$ cat src/rtl/irq_timer.sv
// irq_timer: memory-mapped countdown timer that raises an interrupt request
// toward CP0. Three word registers: CTRL (EN, MODE, IM), PRESET (reload
// value) and COUNT (read-only live counter). The irq output is the pending
// flag gated by CTRL.IM. Software clears a pending request by rewriting
// CTRL or PRESET.
module irq_timer #(
  parameter int CNT_W = 32  // PRESET/COUNT width, 2..32
) (
  input  logic        clk,
  input  logic        reset,
  input  logic [1:0]  addr,
  input  logic        we,
  input  logic [31:0] wdata,
  output logic [31:0] rdata,
  output logic        irq
);

  typedef enum logic [1:0] {
    IDLE = 2'd0,
    LOAD = 2'd1,
    CNT  = 2'd2,
    INT  = 2'd3
  } state_t;

  localparam logic [1:0]       A_CTRL   = 2'd0;
  localparam logic [1:0]       A_PRESET = 2'd1;
  localparam logic [1:0]       A_COUNT  = 2'd2;
  localparam logic [1:0]       MODE_PER = 2'd1;
  localparam logic [CNT_W-1:0] CNT_ONE  = CNT_W'(1);

  state_t           state, state_nxt;
  logic             en, en_nxt;
  logic [1:0]       mode, mode_nxt;
  logic             im, im_nxt;
  logic [CNT_W-1:0] preset, preset_nxt;
  logic [CNT_W-1:0] count, count_nxt;
  logic             irq_flag, irq_flag_nxt;

  logic wr_ctrl;
  logic wr_preset;

  assign wr_ctrl   = we && (addr == A_CTRL);
  assign wr_preset = we && (addr == A_PRESET);

  // Next-state logic: CPU writes are applied first, then the FSM may
  // override, so an FSM flag set beats a write clear on the same edge.
  always_comb begin
    // NOTE: every signal assigned here gets a default first; a path that
    // leaves one unassigned would otherwise infer a latch.
    state_nxt    = state;
    en_nxt       = en;
    mode_nxt     = mode;
    im_nxt       = im;
    preset_nxt   = preset;
    count_nxt    = count;
    irq_flag_nxt = irq_flag;

    if (wr_ctrl) begin
      en_nxt       = wdata[0];
      mode_nxt     = wdata[2:1];
      im_nxt       = wdata[3];
      irq_flag_nxt = 1'b0;
    end
    if (wr_preset) begin
      preset_nxt   = wdata[CNT_W-1:0];
      irq_flag_nxt = 1'b0;
    end

    case (state)
      IDLE: begin
        if (en) state_nxt = LOAD;
      end
      LOAD: begin
        count_nxt = preset;
        state_nxt = CNT;
      end
      CNT: begin
        if (!en) begin
          state_nxt = IDLE;
        end else if (count > CNT_ONE) begin
          count_nxt = count - CNT_ONE;
        end else begin
          // COUNT of 0 or 1 terminates the count without wrapping.
          count_nxt    = '0;
          irq_flag_nxt = 1'b1;
          state_nxt    = INT;
        end
      end
      INT: begin
        if (mode == MODE_PER) begin
          irq_flag_nxt = 1'b0;
          state_nxt    = LOAD;
        end else begin
          // One-shot: drop EN unless the CPU is writing CTRL this edge.
          if (!wr_ctrl) en_nxt = 1'b0;
          state_nxt = IDLE;
        end
      end
      default: state_nxt = IDLE;
    endcase
  end

  // State and register update with synchronous reset.
  always_ff @(posedge clk) begin
    // NOTE: sequential state uses non-blocking assignments so every
    // register samples pre-edge values regardless of statement order.
    if (reset) begin
      state    <= IDLE;
      en       <= 1'b0;
      mode     <= 2'd0;
      im       <= 1'b0;
      preset   <= '0;
      count    <= '0;
      irq_flag <= 1'b0;
    end else begin
      state    <= state_nxt;
      en       <= en_nxt;
      mode     <= mode_nxt;
      im       <= im_nxt;
      preset   <= preset_nxt;
      count    <= count_nxt;
      irq_flag <= irq_flag_nxt;
    end
  end

  // Combinational read mux; unused and reserved bits read as zero.
  always_comb begin
    rdata = '0;
    case (addr)
      A_CTRL:   rdata = {28'd0, im, mode, en};
      A_PRESET: rdata[CNT_W-1:0] = preset;
      A_COUNT:  rdata[CNT_W-1:0] = count;
      default:  rdata = '0;
    endcase
  end

  assign irq = irq_flag & im;

endmodule
$ cat config.mk
export PLATFORM = ihp-sg13g2
export DESIGN_NAME = irq_timer
export DESIGN_NICKNAME = d
export VERILOG_FILES = /design/src/rtl/irq_timer.sv
export SDC_FILE = /design/constraint.sdc
export NUM_CORES = 1
export LEC_CHECK = 0
export ABC_CLOCK_PERIOD_IN_PS = 1900
export BUFFER_PORTS_ARGS = -buffer_cell sg13g2_buf_4
export CAP_MARGIN = 10
export CORE_ASPECT_RATIO = 1.25
export CORE_MARGIN = 20
export CORE_UTILIZATION = 35
export CTS_CLUSTER_DIAMETER = 150
export DETAILED_ROUTE_END_ITERATION = 7
export PLACE_DENSITY_LB_ADDON = 0.15
export SYNTH_ARGS = -nofsm -noshare
export SYNTH_HDL_FRONTEND = slang
export SYNTH_SLANG_ARGS = --single-unit
$ cat constraint.sdc
create_clock -name clk -period 1.9 [get_ports clk]
set_clock_uncertainty 0.05 [all_clocks]
set_input_delay 0.19 -clock clk [delete_from_list [all_inputs] [get_ports clk]]
set_output_delay 0.19 -clock clk [all_outputs]
set_load 0.01 [all_outputs]
==> results_dict.tcl <==
set metrics [dict create \
    antenna_found_initial 0 \
    critPathLaunchType "flip-flop" \
    syn_area_um2 8330 \
    htree_levels 4 \
    worstPathMaxFanout 7 \
    clk_root_buffer_cell "buf_8" \
    final_hold_viol_count 0 \
    syn_to_final_growth_pct 30.2 \
    p_total_w 0.00419 \
    grtUsageTotal_pct 7.40 \
    worstPathRequired_ps 2020 \
    tap_cells 0 \
    die_area_um2 37800 \
    busiest_layer "Metal2" \
    grt_max_degree 17 \
    cts.clk_slew.worst_paths_ps 30 \
    drt_wl_total_mm 20.2 \
    first_global_vias 4966 \
    drtIter0Drc 319 \
    critPathCaptureType "flip-flop" \
    synth_ff_type "dfrbpq_1" \
    dpl.hpwl_mm 16.1 \
    drtAntennaViolNets 0 \
    hold_ws_ps 16.0 \
    tightest_slew_ps 409 \
    vdd_drop_max_uv 4610 \
    min_to "preset[11]" \
    viasPerCell 6.09 \
    maxSlewHeadroom_pct 83.7 \
    syn_inst 590 \
    drv_fanout 1 \
    detail_route.wl_per_cell_um 26.0 \
    grt_setup_unrepaired "no" \
    cts_buffers 17 \
    syn_area_per_cell_um2 14.1 \
    r2r_slack_ps 300 \
    port_buffers 69 \
    period_share_pct 84.0 \
    cts_resized 0 \
    ys_types 34 \
    status "finished with violations" \
    use_metal4_pct 0.273 \
    numClockSinks 71 \
    layout-drive-gt1-share_pct 12.4 \
    holdPathStages 3 \
    insertion_delay_ps 310 \
    core_area_um2 22900 \
    violations "max-fanout violations" \
    dpl-instance-area_um2 9730 \
    cts_tree "done" \
    crit_type "flip-flop to flip-flop" \
    insertedDiodeCount 0 \
    std_cell_rows 44 \
    clk_path_buf_depth 2 \
    synth.largest_area_cell "dfrbpq_1" \
    worst_r2r_path_depth 6 \
    powerDensity_nw_per_um2 386 \
    yosys_warnings 1 \
    globalRoutemetal3Util_pct 12.2 \
    r2r-start "count[13]" \
    ys_seq_area_share_pct 41.8 \
    nets 807 \
    ios 70 \
    vias 4732 \
    firstDrtPassIters 5 \
    routabilityCongestion 0.524 \
    design_area_um2 10900 \
    slew_viol_final 0 \
    setup_ws_ps 304 \
    overflow 0 \
    fin_tns_setup_ps 0 \
    min_from "wdata[11]" \
    grtUsagemetal2_pct 17.7 \
    min_path_type "input pin to flip-flop" \
    synth_area_leaders "dfrbpq_1 42%, a21oi_1 9.8%, nand2_1 7.3%" \
    drv_cap 0 \
    leakage_nw 810 \
    max_freq_mhz 627 \
    arrival_ps 1720 \
    drc_errors 0 \
    die_x_um 178 \
    period_minus_slack_ps 1600 \
    dp_slack_ps 327 \
    grt_pass1_wl_mm 31.8 \
    start_util_pct 36.4 \
    die_h_um 213 \
    finalSetupViolCount 0 \
    ys_ff_latch 71 \
    rr_endpoint "count[30]" \
    yosys.area.top_type_share_pct 41.8 \
]
[worst max path at each step]
stage | from | end | slack (ps) | depth (start not counted)
6_report | count[13] | count[30] | 300 | 6
5_1_grt | en | count[18] | 160 | 6
3_5_place_dp | count[13] | count[29] | 330 | 5
3_3_place_gp | en | count[18] | 290 | 6
4_1_cts | count[13] | count[29] | 300 | 5
2_1_floorplan | count[4] | count[29] | 470 | 6
[kinds of logic after synthesis]
logic type,count (synthesis),synth area share [%]
simple gates,223,25.2
compound gates,182,21.6
buf+inv,107,10.1
flops,71,41.8
mux,4,0.871
xor+xnor,2,0.349
other cells,1,0.0871
[synth_stat cells (all sizes together), types with 5 or more instances]
cell type  count
a21oi         91
and4           5
nor4          19
or4            8
a22oi         45
nand3         10
nand4          5
inv           41
buf           66
a221oi        10
o21ai         33
and3          18
nand2b         8
nor2b         12
nor2          19
nand2         84
and2          12
dfrbpq        71
nor3          13
[area by class of cell]
type,count,area (µm²)
inverters,41,223
repair buffers,157,1830
fillers,1416,12100
flip-flops and latches,71,3480
clock buffers,17,749
tie cells,71,515
clock inverters,9,49.0
multi-input cells,411,4010
[cells in the final DEF, fill, tap and decap left out]
cell type       n
a21o_1          3
a21oi_1        90
a21oi_2         1
a221oi_1       10
a22oi_1        45
and2_1         12
and3_1         18
and4_1          5
buf_1          65
buf_16         16
buf_2           3
buf_4          69
buf_8           1
dfrbpq_1       71
dlygate4sd3_1  20
inv_1          50
mux2_1          4
nand2_1        84
nand2b_1        8
nand3_1        10
nand3b_1        4
nand4_1         5
nor2_1         19
nor2b_1        12
nor3_1         12
nor3_2          1
nor4_1         14
nor4_2          5
o21ai_1        33
or2_1           3
or3_1           3
or4_1           8
tiehi          71
xnor2_1         1
xor2_1          1
[where the power goes]
group	total [W]	switching, W	internal, W
logic	0.000283	0.000155	0.000128
registers	0.00208	0.0000201	0.00206
clock network	0.00182	0.000549	0.00127
[routing by layer]
metal | vias to the layer above | wire (µm) | part of all wire, %
Metal5 | - | 0 | 0
Metal4 | 0 | 907 | 4.5
Metal3 | 151 | 9270 | 46
Metal2 | 2160 | 10000 | 50
Metal1 | 2421 | - | -
[registers in the layout, indices dropped and copies added (netlist names)]
register / cells
count: 32
preset: 32
mode: 2
state: 2
en: 1
im: 1
irq_flag: 1
[what timing repair did]
action | 4_1_cts | 5_1_grt
hold buffers | 17 | 3
setup buffers | 0 | 0
hold endpoints to repair | 16 | 4
[stage by stage]
stage | util [%] | instances
2_1_floorplan | - | 660
3_3_place_gp | 42.4 | 731
3_5_place_dp | 42.4 | 731
4_1_cts | 47.1 | 774
5_1_grt | 47.4 | 777
6_report | 47.4 | 777
[critical path, stage by stage (launching register included)]
cell and delay [ps]:
dfrbpq_1 220, nor4_1 320, and4_1 310, buf_1 180
nand3_1 160, o21ai_1 120, a221oi_1 100
Power figures use the tool's default switching activity.
